This run uses the IHP SG13G2 PDK with a modified .lib file. The gates' delay, capacitance and power values were changed, so the results differ from those of the original IHP SG13G2. The other PDK files (.lef, .gds, wire RC) are unchanged.

### config.mk
export PLATFORM = ihp-sg13g2
export DESIGN_NAME = sm83_fetch_flat
export DESIGN_NICKNAME = d
export VERILOG_FILES = /design/src/rtl/sm83_fetch_if.sv /design/src/rtl/sm83_fetch.sv /design/src/flat_wrapper.sv
export SDC_FILE = /design/constraint.sdc
export NUM_CORES = 1
export LEC_CHECK = 0
export BUFFER_PORTS_ARGS = -buffer_cell sg13g2_buf_4
export CORE_ASPECT_RATIO = 1.2
export CORE_UTILIZATION = 58
export CTS_BUF_LIST = sg13g2_buf_4 sg13g2_buf_8
export DETAILED_ROUTE_END_ITERATION = 8
export GPL_ROUTABILITY_DRIVEN = 0
export LIB_FILES = /design/modified/sg13g2_stdcell_typ_1p20V_25C.lib
export PLACE_DENSITY = 0.84
export SLEW_MARGIN = 0
export SYNTH_ARGS = -nofsm -noshare
export SYNTH_HDL_FRONTEND = slang
export SYNTH_SLANG_ARGS = --single-unit
### constraint.sdc
create_clock -name i_clk -period 2.36 [get_ports i_clk]
set_clock_uncertainty 0.2 [all_clocks]
set_input_delay 0.708 -clock i_clk [delete_from_list [all_inputs] [get_ports i_clk]]
set_output_delay 0.708 -clock i_clk [all_outputs]
set_load 0.01 [all_outputs]
### src/rtl/sm83_fetch_if.sv
// Fetch-stage bundle: memory read port, control-flow redirect and the
// instruction handshake toward decode. The fetch unit is the master.
interface sm83_fetch_if;
  logic        mem_rd;
  logic [15:0] mem_addr;
  logic [7:0]  mem_rdata;
  logic        mem_ack;
  logic        redir_valid;
  logic [15:0] redir_pc;
  logic        instr_valid;
  logic        instr_ready;
  logic [7:0]  instr_opcode;
  logic        instr_is_cb;
  logic [15:0] instr_imm;
  logic [15:0] instr_pc;
  logic [15:0] instr_next_pc;

  modport master (
    output mem_rd, mem_addr,
    input  mem_rdata, mem_ack,
    input  redir_valid, redir_pc,
    output instr_valid, instr_opcode, instr_is_cb, instr_imm, instr_pc, instr_next_pc,
    input  instr_ready
  );

  modport slave (
    input  mem_rd, mem_addr,
    output mem_rdata, mem_ack,
    output redir_valid, redir_pc,
    input  instr_valid, instr_opcode, instr_is_cb, instr_imm, instr_pc, instr_next_pc,
    output instr_ready
  );
endinterface

### src/rtl/sm83_fetch.sv
// SM83 instruction fetch: reads opcode/prefix/immediate bytes at the PC and
// presents one whole instruction to decode; redirects reload the PC.
module sm83_fetch #(
  parameter logic [15:0] RESET_PC = 16'h0000
) (
  input  logic         i_clk,
  input  logic         i_rst,
  sm83_fetch_if.master bus
);
  localparam logic [2:0] FETCH_OP = 3'd0;
  localparam logic [2:0] FETCH_CB = 3'd1;
  localparam logic [2:0] FETCH_LO = 3'd2;
  localparam logic [2:0] FETCH_HI = 3'd3;
  localparam logic [2:0] PRESENT  = 3'd4;

  logic [2:0]  r_state;
  logic [15:0] r_pc;
  logic [15:0] r_target;
  logic        r_drain;
  logic        r_hi_pend;
  logic        r_valid;
  logic        r_is_cb;
  logic [7:0]  r_opcode;
  logic [15:0] r_imm;
  logic [15:0] r_ipc;
  logic [15:0] r_next_pc;

  logic        w_fetching;
  logic        w_ack;
  logic [15:0] w_pc_inc;

  // Number of immediate bytes following an unprefixed opcode.
  function automatic logic [1:0] imm_len(input logic [7:0] op);
    case (op)
      8'h06, 8'h0E, 8'h16, 8'h1E, 8'h26, 8'h2E, 8'h36, 8'h3E,
      8'h10, 8'h18, 8'h20, 8'h28, 8'h30, 8'h38,
      8'hC6, 8'hCE, 8'hD6, 8'hDE, 8'hE0, 8'hE6, 8'hE8, 8'hEE,
      8'hF0, 8'hF6, 8'hF8, 8'hFE:
        imm_len = 2'd1;
      8'h01, 8'h11, 8'h21, 8'h31, 8'h08,
      8'hC2, 8'hC3, 8'hC4, 8'hCA, 8'hCC, 8'hCD,
      8'hD2, 8'hD4, 8'hDA, 8'hDC, 8'hEA, 8'hFA:
        imm_len = 2'd2;
      default:
        imm_len = 2'd0;
    endcase
  endfunction

  assign w_fetching = (r_state != PRESENT);
  assign w_ack      = w_fetching & bus.mem_ack;
  assign w_pc_inc   = r_pc + 16'd1;

  assign bus.mem_rd        = w_fetching & ~i_rst;
  assign bus.mem_addr      = r_pc;
  assign bus.instr_valid   = r_valid;
  assign bus.instr_opcode  = r_opcode;
  assign bus.instr_is_cb   = r_is_cb;
  assign bus.instr_imm     = r_imm;
  assign bus.instr_pc      = r_ipc;
  assign bus.instr_next_pc = r_next_pc;

  // Fetch sequencer, redirect/drain handling and instruction output registers.
  always_ff @(posedge i_clk) begin
    if (i_rst) begin
      r_state   <= FETCH_OP;
      r_pc      <= RESET_PC;
      r_target  <= 16'h0000;
      r_drain   <= 1'b0;
      r_hi_pend <= 1'b0;
      r_valid   <= 1'b0;
      r_is_cb   <= 1'b0;
      r_opcode  <= 8'h00;
      r_imm     <= 16'h0000;
      r_ipc     <= 16'h0000;
      r_next_pc <= 16'h0000;
    end else if (r_drain) begin
      // The abandoned read must still complete before the PC may move.
      if (w_ack) begin
        r_pc    <= bus.redir_valid ? bus.redir_pc : r_target;
        r_drain <= 1'b0;
        r_state <= FETCH_OP;
      end else if (bus.redir_valid) begin
        r_target <= bus.redir_pc;
      end
    end else if (bus.redir_valid) begin
      if (w_fetching && !bus.mem_ack) begin
        r_drain  <= 1'b1;
        r_target <= bus.redir_pc;
      end else begin
        r_pc    <= bus.redir_pc;
        r_state <= FETCH_OP;
      end
      r_valid   <= 1'b0;
      r_is_cb   <= 1'b0;
      r_imm     <= 16'h0000;
      r_hi_pend <= 1'b0;
    end else begin
      case (r_state)
        FETCH_OP: begin
          if (w_ack) begin
            r_pc     <= w_pc_inc;
            r_ipc    <= r_pc;
            r_opcode <= bus.mem_rdata;
            r_imm    <= 16'h0000;
            r_is_cb  <= 1'b0;
            if (bus.mem_rdata == 8'hCB) begin
              r_state <= FETCH_CB;
            end else begin
              case (imm_len(bus.mem_rdata))
                2'd1: begin
                  r_hi_pend <= 1'b0;
                  r_state   <= FETCH_LO;
                end
                2'd2: begin
                  r_hi_pend <= 1'b1;
                  r_state   <= FETCH_LO;
                end
                default: begin
                  r_state   <= PRESENT;
                  r_valid   <= 1'b1;
                  r_next_pc <= w_pc_inc;
                end
              endcase
            end
          end
        end
        FETCH_CB: begin
          if (w_ack) begin
            r_pc      <= w_pc_inc;
            r_opcode  <= bus.mem_rdata;
            r_is_cb   <= 1'b1;
            r_state   <= PRESENT;
            r_valid   <= 1'b1;
            r_next_pc <= w_pc_inc;
          end
        end
        FETCH_LO: begin
          if (w_ack) begin
            r_pc       <= w_pc_inc;
            r_imm[7:0] <= bus.mem_rdata;
            if (r_hi_pend) begin
              r_state <= FETCH_HI;
            end else begin
              r_state   <= PRESENT;
              r_valid   <= 1'b1;
              r_next_pc <= w_pc_inc;
            end
          end
        end
        FETCH_HI: begin
          if (w_ack) begin
            r_pc        <= w_pc_inc;
            r_imm[15:8] <= bus.mem_rdata;
            r_hi_pend   <= 1'b0;
            r_state     <= PRESENT;
            r_valid     <= 1'b1;
            r_next_pc   <= w_pc_inc;
          end
        end
        PRESENT: begin
          if (bus.instr_ready) begin
            r_state <= FETCH_OP;
            r_valid <= 1'b0;
            r_is_cb <= 1'b0;
            r_imm   <= 16'h0000;
          end
        end
        default: begin
          r_state <= FETCH_OP;
          r_valid <= 1'b0;
        end
      endcase
    end
  end
endmodule

### src/flat_wrapper.sv
// flat-port wrapper written by rule: the top's interface ports become plain ports
module sm83_fetch_flat 
#(
  parameter logic [15:0] RESET_PC = 16'h0000
)
  (i_clk, i_rst, bus_mem_rd, bus_mem_addr, bus_mem_rdata, bus_mem_ack, bus_redir_valid, bus_redir_pc, bus_instr_valid, bus_instr_opcode, bus_instr_is_cb, bus_instr_imm, bus_instr_pc, bus_instr_next_pc, bus_instr_ready);
  sm83_fetch_if bus_i ();
  input  logic i_clk;
  input  logic i_rst;
  output wire logic [$bits(bus_i.mem_rd)-1:0] bus_mem_rd;
  output wire logic [$bits(bus_i.mem_addr)-1:0] bus_mem_addr;
  input wire logic [$bits(bus_i.mem_rdata)-1:0] bus_mem_rdata;
  input wire logic [$bits(bus_i.mem_ack)-1:0] bus_mem_ack;
  input wire logic [$bits(bus_i.redir_valid)-1:0] bus_redir_valid;
  input wire logic [$bits(bus_i.redir_pc)-1:0] bus_redir_pc;
  output wire logic [$bits(bus_i.instr_valid)-1:0] bus_instr_valid;
  output wire logic [$bits(bus_i.instr_opcode)-1:0] bus_instr_opcode;
  output wire logic [$bits(bus_i.instr_is_cb)-1:0] bus_instr_is_cb;
  output wire logic [$bits(bus_i.instr_imm)-1:0] bus_instr_imm;
  output wire logic [$bits(bus_i.instr_pc)-1:0] bus_instr_pc;
  output wire logic [$bits(bus_i.instr_next_pc)-1:0] bus_instr_next_pc;
  input wire logic [$bits(bus_i.instr_ready)-1:0] bus_instr_ready;
  assign bus_mem_rd = bus_i.mem_rd;
  assign bus_mem_addr = bus_i.mem_addr;
  assign bus_i.mem_rdata = bus_mem_rdata;
  assign bus_i.mem_ack = bus_mem_ack;
  assign bus_i.redir_valid = bus_redir_valid;
  assign bus_i.redir_pc = bus_redir_pc;
  assign bus_instr_valid = bus_i.instr_valid;
  assign bus_instr_opcode = bus_i.instr_opcode;
  assign bus_instr_is_cb = bus_i.instr_is_cb;
  assign bus_instr_imm = bus_i.instr_imm;
  assign bus_instr_pc = bus_i.instr_pc;
  assign bus_instr_next_pc = bus_i.instr_next_pc;
  assign bus_i.instr_ready = bus_instr_ready;
  sm83_fetch #(.RESET_PC(RESET_PC)) u_core (.i_clk(i_clk), .i_rst(i_rst), .bus(bus_i));
endmodule
### ihp-sg13g2_excerpts/config.mk
# From ihp-sg13g2/config.mk (excerpt)
# The design's config.mk overrides what is set with ?=.
export DONT_USE_CELLS += \
sg13g2_lgcp_1 \
sg13g2_sighold \
sg13g2_slgcp_1 \
sg13g2_dfrbp_2
export IO_PLACER_V ?= Metal2
export IO_PLACER_H ?= Metal3
export MIN_ROUTING_LAYER    ?= Metal2
export MAX_ROUTING_LAYER    ?= Metal5
### ihp-sg13g2_excerpts/tech.lef
# From ihp-sg13g2/lef/sg13g2_tech.lef (excerpt)
LAYER Metal2
  TYPE ROUTING ;
  DIRECTION VERTICAL ;
  PITCH 0.48 ;
  WIDTH 0.20 ;
END Metal2
LAYER Metal3
  TYPE ROUTING ;
  DIRECTION HORIZONTAL ;
  PITCH 0.42 ;
  WIDTH 0.20 ;
END Metal3
LAYER Metal4
  TYPE ROUTING ;
  DIRECTION VERTICAL ;
  PITCH 0.48 ;
  WIDTH 0.20 ;
END Metal4
LAYER Metal5
  TYPE ROUTING ;
  DIRECTION HORIZONTAL ;
  PITCH 0.42 ;
  WIDTH 0.20 ;
END Metal5
# From ihp-sg13g2/lef/sg13g2_stdcell.lef (excerpt)
SITE CoreSite
  CLASS CORE ;
  SIZE 0.48 BY 3.78 ;
END CoreSite
### ihp-sg13g2_excerpts/setRC.tcl
# From ihp-sg13g2/setRC.tcl (excerpt)
# Resistance in kohm and capacitance in pF, per um of wire. Final timing uses extracted values instead.
set_layer_rc -layer Metal2 -resistance 2.53519E-03 -capacitance 1.69121E-04
set_layer_rc -layer Metal3 -resistance 1.54329E-03 -capacitance 1.82832E-04
set_layer_rc -layer Metal4 -resistance 6.31424E-04 -capacitance 1.66454E-04
set_layer_rc -layer Metal5 -resistance 6.84051E-04 -capacitance 8.57431E-05
set_wire_rc -signal -resistance 2.07259E-03 -capacitance 1.73072E-04
set_wire_rc -clock -resistance 2.48603E-03 -capacitance 1.44812E-04
### ihp-sg13g2_excerpts/modified/cells.lib
/* modified .lib (not the original values) */
/* An excerpt, not the whole library; the values are the modified ones that the flow read. It holds,
   for a selection of cell families, the type with the most instances after synthesis of run 1. It
   also covers part of the worst setup path after layout of run 1. Some of that path's arcs have
   their delay table, with only the index points near the path's slews and loads. Further tables are
   examples, with their first few index points only. Everything else is left out. */
/* /design/modified/sg13g2_stdcell_typ_1p20V_25C.lib (modified) */
library (sg13g2_stdcell_typ_1p20V_25C) {
  delay_model : table_lookup;
  capacitive_load_unit (1,pf);
  leakage_power_unit : "1pW";
  time_unit : "1ns";
  voltage_unit : "1V";
  nom_voltage : 1.2;
  power_lut_template (POWER_7x7ds1) {
    variable_1 : input_transition_time;
    variable_2 : total_output_net_capacitance;
  }
  lu_table_template (TIMING_DELAY_7x7ds1) {
    variable_1 : input_net_transition;
    variable_2 : total_output_net_capacitance;
  }
  power_lut_template (passive_POWER_7x1ds1) {
    variable_1 : input_transition_time;
  }
  cell (sg13g2_a21oi_1) {
    area : 9.072;
    cell_leakage_power : 149.965;
    pin (Y) {
      direction : "output";
      function : "!((A1*A2)+B1)";
      max_capacitance : 0.3;
      timing () {
        related_pin : "A1";
        timing_sense : negative_unate;
        timing_type : combinational;
        cell_rise (TIMING_DELAY_7x7ds1) {
          index_1 ("0.0186, 0.0966");
          index_2 ("0.001, 0.0234");
          values ( \
            "0.045972, 0.175129", \
            "0.0711948, 0.206939" \
          );
        }
      }
      internal_power () {
        related_pin : "B1";
        rise_power (POWER_7x7ds1) {
          index_1 ("0.0186, 0.0966");
          index_2 ("0.001, 0.0234, 0.039");
          values ( \
            "0.00116853, 0.00140168, 0.00138017", \
            "0.00113756, 0.00127201, 0.00129703" \
          );
        }
      }
    }
    pin (A1) {
      direction : "input";
      capacitance : 0.0029235;
      rise_capacitance : 0.00289634;
      fall_capacitance : 0.00295066;
    }
    pin (A2) {
      direction : "input";
      capacitance : 0.00295801;
      rise_capacitance : 0.00300295;
      fall_capacitance : 0.00291307;
    }
    pin (B1) {
      direction : "input";
      capacitance : 0.00279194;
      rise_capacitance : 0.00286034;
      fall_capacitance : 0.00272356;
    }
  }
  cell (sg13g2_and2_1) {
    area : 9.072;
    cell_leakage_power : 236.689;
    pin (X) {
      direction : "output";
      function : "(A*B)";
      max_capacitance : 0.3;
      timing () {
        related_pin : "A";
        timing_sense : positive_unate;
        timing_type : combinational;
        cell_fall (TIMING_DELAY_7x7ds1) {
          index_1 ("0.0966, 0.174, 0.3294");
          index_2 ("0.001, 0.0234");
          values ( \
            "0.0701512, 0.114854", \
            "0.0864653, 0.132418", \
            "0.109329, 0.158136" \
          );
        }
      }
    }
    pin (A) {
      direction : "input";
      capacitance : 0.00236458;
      rise_capacitance : 0.00236626;
      fall_capacitance : 0.00236289;
    }
    pin (B) {
      direction : "input";
      capacitance : 0.00235859;
      rise_capacitance : 0.00240823;
      fall_capacitance : 0.00230895;
    }
  }
  cell (sg13g2_buf_1) {
    area : 7.2576;
    cell_leakage_power : 157.753;
    pin (X) {
      direction : "output";
      function : "A";
      max_capacitance : 0.3;
      timing () {
        related_pin : "A";
        timing_sense : positive_unate;
        timing_type : combinational;
        cell_fall (TIMING_DELAY_7x7ds1) {
          index_1 ("0.0186, 0.0966");
          index_2 ("0.0234, 0.039");
          values ( \
            "0.149968, 0.198456", \
            "0.197569, 0.246148" \
          );
        }
      }
    }
    pin (A) {
      direction : "input";
      capacitance : 0.00201442;
      rise_capacitance : 0.00204053;
      fall_capacitance : 0.0019883;
    }
  }
  cell (sg13g2_buf_4) {
    area : 14.5152;
    pin (X) {
      direction : "output";
      function : "A";
      max_capacitance : 1.2;
      timing () {
        related_pin : "A";
        timing_sense : positive_unate;
        timing_type : combinational;
        cell_rise (TIMING_DELAY_7x7ds1) {
          index_1 ("0.0966, 0.174");
          index_2 ("0.001, 0.0936");
          values ( \
            "0.156461, 0.263202", \
            "0.197476, 0.307654" \
          );
        }
      }
    }
    pin (A) {
      direction : "input";
      capacitance : 0.00329491;
      rise_capacitance : 0.00343469;
      fall_capacitance : 0.00315515;
    }
  }
  cell (sg13g2_dfrbpq_1) {
    area : 48.9888;
    cell_leakage_power : 827.036;
    pin (Q) {
      direction : "output";
      function : "IQ";
      max_capacitance : 0.3;
      timing () {
        related_pin : "CLK";
        timing_sense : non_unate;
        timing_type : rising_edge;
        cell_fall (TIMING_DELAY_7x7ds1) {
          index_1 ("0.0186, 0.0966");
          index_2 ("0.001, 0.0234, 0.039");
          values ( \
            "0.132685, 0.179841, 0.209609", \
            "0.165029, 0.212294, 0.242179" \
          );
        }
      }
    }
    pin (CLK) {
      direction : "input";
      capacitance : 0.00304665;
      rise_capacitance : 0.00326629;
      fall_capacitance : 0.0027904;
      internal_power () {
        rise_power (passive_POWER_7x1ds1) {
          index_1 ("0.0186, 0.0966");
          values ( \
            "0.00784323, 0.00756895" \
          );
        }
      }
    }
    pin (D) {
      direction : "input";
      capacitance : 0.00156158;
      rise_capacitance : 0.00155048;
      fall_capacitance : 0.00157269;
    }
    pin (RESET_B) {
      direction : "input";
      capacitance : 0.00559533;
      rise_capacitance : 0.00560625;
      fall_capacitance : 0.00558622;
    }
    ff (IQ,IQN) {
      clear : "RESET_B'";
      clocked_on : "CLK";
      next_state : "D";
    }
  }
  cell (sg13g2_inv_1) {
    area : 5.4432;
    cell_leakage_power : 93.2447;
    pin (Y) {
      direction : "output";
      function : "!(A)";
      max_capacitance : 0.3;
      timing () {
        related_pin : "A";
        timing_sense : negative_unate;
        timing_type : combinational;
        cell_rise (TIMING_DELAY_7x7ds1) {
          index_1 ("0.0186, 0.0966");
          index_2 ("0.001, 0.0234, 0.039");
          values ( \
            "0.0164518, 0.0679175, 0.10251", \
            "0.0318667, 0.101903, 0.137874" \
          );
        }
      }
    }
    pin (A) {
      direction : "input";
      capacitance : 0.00321154;
      rise_capacitance : 0.0032695;
      fall_capacitance : 0.0031536;
    }
  }
  cell (sg13g2_mux2_1) {
    area : 18.144;
    cell_leakage_power : 665.115;
    pin (X) {
      direction : "output";
      function : "(!S*A0)+(S*A1)";
      max_capacitance : 0.3;
      timing () {
        related_pin : "A0";
        timing_sense : positive_unate;
        timing_type : combinational;
        cell_rise (TIMING_DELAY_7x7ds1) {
          index_1 ("0.0186, 0.0966");
          index_2 ("0.001, 0.0234, 0.039");
          values ( \
            "0.0785401, 0.148746, 0.192875", \
            "0.113845, 0.184382, 0.228606" \
          );
        }
      }
    }
    pin (A0) {
      direction : "input";
      capacitance : 0.00250249;
      rise_capacitance : 0.00254071;
      fall_capacitance : 0.00246427;
    }
    pin (A1) {
      direction : "input";
      capacitance : 0.00259615;
      rise_capacitance : 0.00263421;
      fall_capacitance : 0.00255809;
    }
    pin (S) {
      direction : "input";
      capacitance : 0.00454528;
      rise_capacitance : 0.00458693;
      fall_capacitance : 0.00450363;
    }
  }
  cell (sg13g2_nand2_1) {
    area : 7.2576;
    cell_leakage_power : 116.994;
    pin (Y) {
      direction : "output";
      function : "!(A*B)";
      max_capacitance : 0.3;
      timing () {
        related_pin : "A";
        timing_sense : negative_unate;
        timing_type : combinational;
        cell_rise (TIMING_DELAY_7x7ds1) {
          index_1 ("0.0186, 0.0966, 0.174");
          index_2 ("0.001, 0.0234");
          values ( \
            "0.0190831, 0.0729627", \
            "0.0367127, 0.108791", \
            "0.0455106, 0.137179" \
          );
        }
      }
      internal_power () {
        related_pin : "B";
        rise_power (POWER_7x7ds1) {
          index_1 ("0.0186, 0.0966");
          index_2 ("0.001, 0.0234");
          values ( \
            "0.00132352, 0.00142363", \
            "0.00122002, 0.00133127" \
          );
        }
      }
    }
    pin (A) {
      direction : "input";
      capacitance : 0.00225103;
      rise_capacitance : 0.00228356;
      fall_capacitance : 0.00221849;
    }
    pin (B) {
      direction : "input";
      capacitance : 0.00232293;
      rise_capacitance : 0.0024149;
      fall_capacitance : 0.00223096;
    }
  }
  cell (sg13g2_nor2_1) {
    area : 7.2576;
    cell_leakage_power : 125.214;
    pin (Y) {
      direction : "output";
      function : "!(A+B)";
      max_capacitance : 0.3;
      timing () {
        related_pin : "B";
        timing_sense : negative_unate;
        timing_type : combinational;
        cell_rise (TIMING_DELAY_7x7ds1) {
          index_1 ("0.0186, 0.0966");
          index_2 ("0.001, 0.0234");
          values ( \
            "0.0400514, 0.189709", \
            "0.0658997, 0.229602" \
          );
        }
      }
    }
    pin (A) {
      direction : "input";
      capacitance : 0.00297987;
      rise_capacitance : 0.00295194;
      fall_capacitance : 0.0030078;
    }
    pin (B) {
      direction : "input";
      capacitance : 0.00286068;
      rise_capacitance : 0.00293291;
      fall_capacitance : 0.00278843;
    }
  }
  cell (sg13g2_o21ai_1) {
    area : 9.072;
    cell_leakage_power : 324.198;
    pin (Y) {
      direction : "output";
      function : "!((A1+A2)*B1)";
      max_capacitance : 0.3;
      timing () {
        related_pin : "A1";
        timing_sense : negative_unate;
        timing_type : combinational;
        cell_rise (TIMING_DELAY_7x7ds1) {
          index_1 ("0.0186, 0.0966, 0.174");
          index_2 ("0.001, 0.0234, 0.039");
          values ( \
            "0.0581521, 0.194555, 0.287956", \
            "0.082953, 0.222748, 0.316395", \
            "0.0990791, 0.246876, 0.340865" \
          );
        }
      }
    }
    pin (A1) {
      direction : "input";
      capacitance : 0.00286582;
      rise_capacitance : 0.00294455;
      fall_capacitance : 0.00278708;
    }
    pin (A2) {
      direction : "input";
      capacitance : 0.00283951;
      rise_capacitance : 0.00299841;
      fall_capacitance : 0.00268061;
    }
    pin (B1) {
      direction : "input";
      capacitance : 0.00272819;
      rise_capacitance : 0.00280468;
      fall_capacitance : 0.00265169;
    }
  }
  cell (sg13g2_or2_1) {
    area : 9.072;
    cell_leakage_power : 165.449;
    pin (X) {
      direction : "output";
      function : "(A+B)";
      max_capacitance : 0.3;
      timing () {
        related_pin : "A";
        timing_sense : positive_unate;
        timing_type : combinational;
        cell_rise (TIMING_DELAY_7x7ds1) {
          index_1 ("0.0186, 0.0966");
          index_2 ("0.001, 0.0234, 0.039");
          values ( \
            "0.0563667, 0.122341, 0.165774", \
            "0.0935304, 0.160028, 0.203514" \
          );
        }
      }
    }
    pin (A) {
      direction : "input";
      capacitance : 0.002765;
      rise_capacitance : 0.00275442;
      fall_capacitance : 0.00277557;
    }
    pin (B) {
      direction : "input";
      capacitance : 0.00257277;
      rise_capacitance : 0.00263084;
      fall_capacitance : 0.0025147;
    }
  }
  cell (sg13g2_tiehi) {
    area : 7.2576;
    cell_leakage_power : 79.5506;
    pin (L_HI) {
      direction : "output";
      function : "1";
    }
  }
  cell (sg13g2_xnor2_1) {
    area : 14.5152;
    cell_leakage_power : 323.313;
    pin (Y) {
      direction : "output";
      function : "!(A^B)";
      max_capacitance : 0.3;
      timing () {
        related_pin : "A";
        timing_sense : non_unate;
        timing_type : combinational;
        cell_rise (TIMING_DELAY_7x7ds1) {
          index_1 ("0.0186, 0.0966");
          index_2 ("0.001, 0.0234");
          values ( \
            "0.0723468, 0.247932", \
            "0.108977, 0.290715" \
          );
        }
      }
    }
    pin (A) {
      direction : "input";
      capacitance : 0.0047223;
      rise_capacitance : 0.00475018;
      fall_capacitance : 0.00469442;
    }
    pin (B) {
      direction : "input";
      capacitance : 0.00427418;
      rise_capacitance : 0.00429207;
      fall_capacitance : 0.00425629;
    }
  }
}
(results with the modified .lib)
# The excerpt's cells in the synthesized netlist of run 1
[synth_cells_by_type]
columns = ["lib_cell", "count", "area_um2"]
rows = [
  ["nand2_1", 122, 885.4],
  ["dfrbpq_1", 95, 4653.9],
  ["a21oi_1", 69, 626.0],
  ["o21ai_1", 45, 408.2],
  ["nor2_1", 33, 239.5],
  ["buf_1", 26, 188.7],
  ["inv_1", 13, 70.8],
  ["and2_1", 11, 99.8],
  ["xnor2_1", 9, 130.6],
  ["or2_1", 4, 36.3],
  ["buf_4", 2, 29.0],
  ["mux2_1", 1, 18.1],
  ["tiehi", 1, 7.3],
  ["types not in the excerpt (22)", 193, 2294.8],
  ["total", 624, 9688.5],
]

# Slew, load and delay along the final worst setup path of run 1
# Loads are pin plus wire capacitance. Wire resistance can move a delay away from a plain table lookup.
[layout_launch]
path_type = "reg-to-output"
launch_clk_at_ns = 0.3246
[layout_path_arcs]
columns = ["lib_cell", "arc", "edge_in_out", "input_wire_delay_ns", "input_transition_ns", "load_pF", "arc_delay_ns", "out_arrival_ns"]
rows = [
  ["dfrbpq_1", "CLK to Q", "rise to fall", 0.0000, 0.0458, 0.0331, 0.2095, 0.5341],
  ["buf_1", "A to X", "fall to fall", 0.0000, 0.0918, 0.0330, 0.2242, 0.7583],
  ["and2_1", "A to X", "fall to fall", 0.0004, 0.1498, 0.0113, 0.1022, 0.8610],
  ["nor2_1", "B to Y", "fall to rise", 0.0001, 0.0366, 0.0134, 0.1308, 0.9918],
  ["buf_4", "A to X", "rise to rise", 0.0003, 0.1428, 0.0142, 0.1965, 1.1886],
]
[layout_path_end]
arrival_ns = 1.1888
t_required_ns = 1.4520
setup_slack_ns = 0.2632

(results with the modified .lib)
==> reports/metrics.yaml, run 1 <==
cts:
  clk_pin_slew_ps: 50
  cts-resized-gates: 0
  htreeDepth: 4
  clk_path_buf_depth: 2
  cts_buffers: 17
  cts_tree: "done"
  root_buffer: "buf_8"
  hold_buffers: 0
  clock_latency_ps: 330
  cts_sinks: 95
  cts_setup_buffers: 0
synthesis:
  synthTopCellsByArea: "dfrbpq_1 (48%), nand2_1 (9.1%), a21oi_1 (6.5%)"
  syn_area_mm2: 0.009689
  synthCells: 624
  synth-seq-area-share_pct: 48.04
  synth_comb_area_leader: "simple AND/OR/NAND/NOR gates"
  synth_xor_area_share_pct: 2.247
  avgSynthCellArea_um2: 15.53
  ys_types: 35
  synth_area_leader_cell: "dfrbpq_1"
  muxShareOfSynthArea_pct: 0.1873
  yosysTopAreaCellShare_pct: 48.04
  ys_warn_count: 1
  synth_compound_area_share_pct: 16.59
  synth-seq-cells: 95
  yosys.area_share.simple_pct: 24.96
floorplanning:
  initial_core_util_pct: 58.91
  taps: 0
  die_w_um: 153.0
  pin_count: 104
  die_y_um: 176.6
  core_mm2: 0.01645
  rows: 37
  dieArea_mm2: 0.02701
outcome:
  status: "complete, but fails checks"
  violations: "fanout limit"
route:
  firstDrtPassIters: 7
  drt_iter0_drc: 419
  vias_per_cell: 5.915
  postRouteAntennaNets: 0
  drt-total-wl_mm: 20.34
  drc_errors: 0
  wl_metal2_mm: 11.55
  via_count: 4933
  metal3_length_mm: 7.418
  route.metal4.wl_mm: 1.342
  wl_per_cell_um: 24.39
setup_path:
  ff2ff_path_depth: 10
  cp.depth: 4
  slowest_stage: "buf_1"
  rrSetupSlack_ps: 520
  cp.required_ps: 1450
  regToRegEndpoint: "u_core.bus.instr_next_pc[6]$_SDFFE_PP0P_"
  critPathArrivalTime_ps: 1190
  cp_max_fo: 7
  crit_type: "reg -> out"
  critPathCapture: "bus_mem_rd"
  start_kind: "register"
  endpoint_kind: "output pin"
  r2r-start: "u_core.r_state[1]$_SDFFE_PP0P_"
  critPathLaunch: "u_core.r_state[2]$_SDFFE_PP0P_"
  cp_top_family: "buffers and inverters"
  cp_num_buf_inv: 2
  cp_cell_sequence: "buf_1, and2_1, nor2_1, buf_4"
  cpPeakStageDelay_ps: 220
global_routing:
  grt_overflow_total: 0
  grt_pass1_vias: 4727
  grt_antenna_before_repair: 0
  grt_usage_pct: 10.40
  grt_pass1_wl_mm: 31.80
  grt_max_degree: 17
finish:
  diodes: 0
  stdcell_count: 834
  post-route-util_pct: 72.91
  syn_to_final_growth_pct: 23.76
  final_area_mm2: 0.01199
  final_common_cell: "nand2_1"
  final_cell_mix: "nand2_1 (122), buf_4 (103), dfrbpq_1 (95), tiehi (95), a21oi_1 (69)"
  nets: 864
  drive_gt1_share_pct: 20.86
timing:
  clock.fmax_ghz: 0.4769
  rsz0062_at_grt: "no"
  drv_slew: 0
  setup_viol: 0
  fin_setup_tns_ps: 0
  fin_crit_ps: 2097
  max_slew.worst_pin.slew_ps: 348.9
  fin_crit_sh_pct: 88.85
  relSlewSlack_pct: 86.08
  final_hold_viol_count: 0
  drv_fanout: 1
placed_design:
  place_area_mm2: 0.01158
  dp.final_hpwl_mm: 16.53
  numPortBuffers: 103
  dp.cells: 816
pwr:
  power.leakage_nw: 506.0
  max-vdd-ir-drop_mv: 3.674
  power_density_mw_per_mm2: 223.0
min_path:
  hp-class: "reg -> reg"
  holdPathStages: 2
run:
  drv_cap: 0
==> where the power goes <==
part           internal, mW  switching, mW
clock network         0.311          0.396
registers              1.60         0.0484
logic                 0.105          0.211
==> sequential cells by signal, summed over array words and instances (netlist names) <==
name                      flops
u_core.bus.instr_imm         16
u_core.bus.instr_next_pc     16
u_core.bus.instr_pc          16
u_core.bus.mem_addr          16
u_core.r_target              16
u_core.bus.instr_opcode       8
u_core.r_state                3
u_core.bus.instr_is_cb        1
u_core.bus.instr_valid        1
u_core.r_drain                1
u_core.r_hi_pend              1
==> worst reg2reg max path: cells and delay by family (launching register included) <==
family | cells | stage delay, ps
buf+inv | 3 | 540
compound gates | 4 | 480
simple gates | 3 | 310
flops | 1 | 210
==> Yosys cell counts <==
cell	n
a221oi_1	2
or2_1	4
xnor2_1	9
a21oi_1	69
nand2_2	16
nand2b_1	19
buf_8	11
nand2b_2	3
nand2_1	122
and4_1	3
nor2b_1	3
tiehi	1
nor4_1	3
mux2_1	1
nor3_1	17
nand4_1	8
inv_1	13
o21ai_1	45
nor4_2	1
buf_2	19
and2_1	11
a21o_1	6
nor2_1	33
nor3_2	1
buf_16	1
a22oi_1	11
and3_1	3
a21oi_2	24
nor2_2	5
nand3b_1	3
xor2_1	6
dfrbpq_1	95
nand3_1	28
buf_4	2
buf_1	26
==> metrics by stage <==
step	hold slack [ps]	total power, mW	worst slack, ps
2_1_floorplan	36.39	1.860	266.0
3_3_place_gp	44.67	1.973	151.7
3_5_place_dp	47.32	1.983	62.65
4_1_cts	58.53	2.688	263.7
5_1_grt	73.48	2.795	163.4
6_report	58.26	2.674	263.2
==> kinds of logic after synthesis <==
logic type / Yosys count
flops: 95
mux: 1
buf+inv: 72
xor+xnor: 15
other cells: 1
compound gates: 157
simple gates: 283
==> worst min-delay path by stage <==
stage | start | end | slack (ps)
2_1_floorplan | u_core.r_target[1]$_SDFFE_PP0P_ | u_core.r_target[1]$_SDFFE_PP0P_ | 40
3_3_place_gp | u_core.bus.instr_imm[10]$_SDFFE_PP0P_ | u_core.bus.instr_imm[10]$_SDFFE_PP0P_ | 40
3_5_place_dp | u_core.bus.instr_imm[15]$_SDFFE_PP0P_ | u_core.bus.instr_imm[15]$_SDFFE_PP0P_ | 50
4_1_cts | u_core.bus.instr_imm[15]$_SDFFE_PP0P_ | u_core.bus.instr_imm[15]$_SDFFE_PP0P_ | 60
5_1_grt | u_core.bus.instr_imm[0]$_SDFFE_PP0P_ | u_core.bus.instr_imm[0]$_SDFFE_PP0P_ | 70
6_report | u_core.r_target[0]$_SDFFE_PP0P_ | u_core.r_target[0]$_SDFFE_PP0P_ | 60
==> final cells by class <==
type,count,area (um2)
Clock buffer,17,401.0
Clock inverter,1,5.443
Fill cell,775,4456
Inverter,13,70.76
Multi-Input combinational cell,456,4262
Sequential cell,95,4654
Tie cell,95,689.5
Timing Repair Buffer,157,1909
==> metal layers <==
metal   vias up  global-route usage (%)  part of all wire, %
Metal3      207                   13.03                   36
Metal1     2495                       -                    -
Metal5        -                       0                 0.17
Metal2     2226                   30.67                   57
Metal4        5                  0.2567                  6.6
Power figures use the tool's default switching activity.
==> run 2: changes to the inputs <==
Settings changed: ABC_CLOCK_PERIOD_IN_PS set to 2360, PLACE_DENSITY 0.84 to unset, PLACE_DENSITY_LB_ADDON set to 0.25.
(results with the modified .lib)
==> run 2 against run 1 <==
Net effect: the flow still finishes with violations (fanout limit); wire length up 2.9%; critical path depth down 1; total power up 0.12%; global-route usage up 0.42 points; critical endpoint unchanged; largest power group unchanged.
==> reports/metrics.yaml, run 2 (synthesis results as in run 1) <==
outcome:
  status: "complete, but fails checks"  # unchanged
  violations: "fanout limit"  # unchanged
cts:
  cts_buffers: 17  # unchanged
  clock_latency_ps: 320  # was 330 ps
  clk_path_buf_depth: 2  # unchanged
  clk_pin_slew_ps: 40  # was 50 ps
  cts_tree: "done"  # unchanged
  htreeDepth: 4  # unchanged
  hold_buffers: 0  # unchanged
  root_buffer: "buf_8"  # unchanged
  cts_sinks: 95  # unchanged
  cts_setup_buffers: 0  # unchanged
  cts-resized-gates: 0  # unchanged
global_routing:
  grt_antenna_before_repair: 0  # unchanged
  grt_max_degree: 17  # unchanged
  grt_overflow_total: 0  # unchanged
  grt_pass1_vias: 4829  # was 4727
  grt_usage_pct: 10.81  # was 10.40%
  grt_pass1_wl_mm: 33.24  # was 31.80 mm
setup_path:
  cp.required_ps: 1450  # about the same
  endpoint_kind: "output pin"  # unchanged
  regToRegEndpoint: "u_core.bus.mem_addr[0]$_SDFFE_PP0P_"  # was u_core.bus.instr_next_pc[6]$_SDFFE_PP0P_
  critPathArrivalTime_ps: 1160  # was 1190 ps
  crit_type: "in -> out"  # was reg -> out
  cp_common_cell: "buf_4"
  rrSetupSlack_ps: 640  # was 520 ps
  cp_cell_sequence: "buf_4, nor2_1, buf_4"  # was buf_1, and2_1, nor2_1, buf_4
  start_kind: "primary input"  # was register
  cpPeakStageDelay_ps: 190  # was 220 ps
  slowest_stage: "buf_4"  # was buf_1
  r2r-start: "u_core.r_drain$_SDFF_PP0_"  # was u_core.r_state[1]$_SDFFE_PP0P_
  ff2ff_path_depth: 8  # was 10
  cp_max_fo: 7  # unchanged
route:
  firstDrtPassIters: 5  # was 7
  postRouteAntennaNets: 0  # unchanged
  drc_errors: 0  # unchanged
  via_count: 4994  # was 4933
  drt-total-wl_mm: 20.94  # was 20.34 mm
  vias_per_cell: 5.952  # was 5.915
  wl_per_cell_um: 24.96  # was 24.39 um
  drt_iter0_drc: 394  # was 419
floorplanning:
  rows: 37  # unchanged
  taps: 0  # unchanged
  dieArea_mm2: 0.02701  # unchanged
  die_w_um: 153.0  # unchanged
  die_y_um: 176.6  # unchanged
  core_mm2: 0.01645  # unchanged
  pin_count: 104  # unchanged
  initial_core_util_pct: 58.91  # unchanged
min_path:
  holdPathStages: 2  # unchanged
  hold_end: "u_core.r_target[14]$_SDFFE_PP0P_"  # was u_core.r_target[0]$_SDFFE_PP0P_
  hp-class: "reg -> reg"  # unchanged
  worstHoldStart: "u_core.r_target[14]$_SDFFE_PP0P_"  # was u_core.r_target[0]$_SDFFE_PP0P_
finish:
  syn_to_final_growth_pct: 23.93  # was 23.76%
  drive_gt1_share_pct: 20.38  # was 20.86%
  stdcell_count: 839  # was 834
  final_area_mm2: 0.01201  # was 0.01199 mm2
  diodes: 0  # unchanged
  final_cell_mix: "nand2_1 (122), buf_4 (103), dfrbpq_1 (95), tiehi (95), a21oi_1 (69)"  # unchanged
  post-route-util_pct: 73.01  # was 72.91%
  nets: 869  # was 864
  final_common_cell: "nand2_1"  # unchanged
timing:
  final_hold_viol_count: 0  # unchanged
  fin_crit_sh_pct: 87.81  # was 88.85%
  setup_viol: 0  # unchanged
  fin_setup_tns_ps: 0  # unchanged
  fin_crit_ps: 2072  # was 2097 ps
  drv_slew: 0  # unchanged
  relSlewSlack_pct: 86.72  # was 86.08%
  rsz0062_at_grt: "no"  # unchanged
  clock.fmax_ghz: 0.4826  # was 0.4769 GHz
  drv_fanout: 1  # unchanged
  max_slew.worst_pin.slew_ps: 333.0  # was 348.9 ps
  hold-worst-slack_ps: 56.88  # was 58.26 ps
placed_design:
  dp.final_hpwl_mm: 17.22  # was 16.53 mm
  numPortBuffers: 103  # unchanged
  place_area_mm2: 0.01160  # was 0.01158 mm2
  dp.cells: 821  # was 816
pwr:
  power.leakage_nw: 504.1  # was 506.0 nW
  power_density_mw_per_mm2: 223.0  # about the same
  max-vdd-ir-drop_mv: 5.770  # was 3.674 mV
run:
  drv_cap: 0  # unchanged
-- run 2: changes by cell type in the layout (fill, tap and decap cells not counted), sizes merged --
cell and delta:
buf +5
-- run 2: worst max path at each step --
stage / start / endpoint / slack, ps / depth (start not counted)
floorplan: i_rst / bus_mem_rd / 270 / 3
global placement: i_rst / u_core.bus.instr_pc[8]$_SDFFE_PP0P_ / 190 / 5
detailed placement: bus_mem_rdata[2] / u_core.bus.instr_next_pc[10]$_SDFFE_PP0P_ / 100 / 9
CTS: i_rst / bus_mem_rd / 300 / 3
global route: bus_mem_rdata[2] / u_core.bus.instr_next_pc[11]$_SDFFE_PP0P_ / 270 / 9
finish: i_rst / bus_mem_rd / 290 / 3
-- run 2: layout make-up --
class	count	area [um2]
multi-input combinational	456	4262
clock inverter	1	5.443
fill	774	4440
tie	95	689.5
clock buffer	17	401.0
sequential	95	4654
inverter	13	70.76
timing repair buffer	162	1925
-- run 2: where the power goes --
group / internal, mW / switching, mW / total, mW
Combinational: 0.104 / 0.218 / 0.323
Clock: 0.311 / 0.393 / 0.704
Sequential: 1.60 / 0.0482 / 1.65
-- run 2: worst max-delay path: cells and delay by family --
| family | cells | cell delay, ps |
|---|---|---|
| buffers and inverters | 2 | 300 |
| and+or+nand+nor | 1 | 150 |
-- run 2: layer usage --
| layer | wire length, um | up-vias | part of all wire, % | global-route usage (%) |
|---|---|---|---|---|
| Metal5 | 0 | - | 0 | 0 |
| Metal4 | 1463 | 0 | 7.0 | 0.2396 |
| Metal3 | 7709 | 236 | 37 | 13.72 |
| Metal2 | 11770 | 2246 | 56 | 31.70 |
| Metal1 | - | 2512 | - | - |
-- run 2: through the flow --
stage / total power [mW] / setup WS [ps]
after floorplan: 1.860 / 266.0
after global placement: 1.975 / 190.5
after detailed placement: 1.987 / 97.90
after CTS: 2.687 / 302.6
after global routing: 2.795 / 274.0
final: 2.677 / 287.8
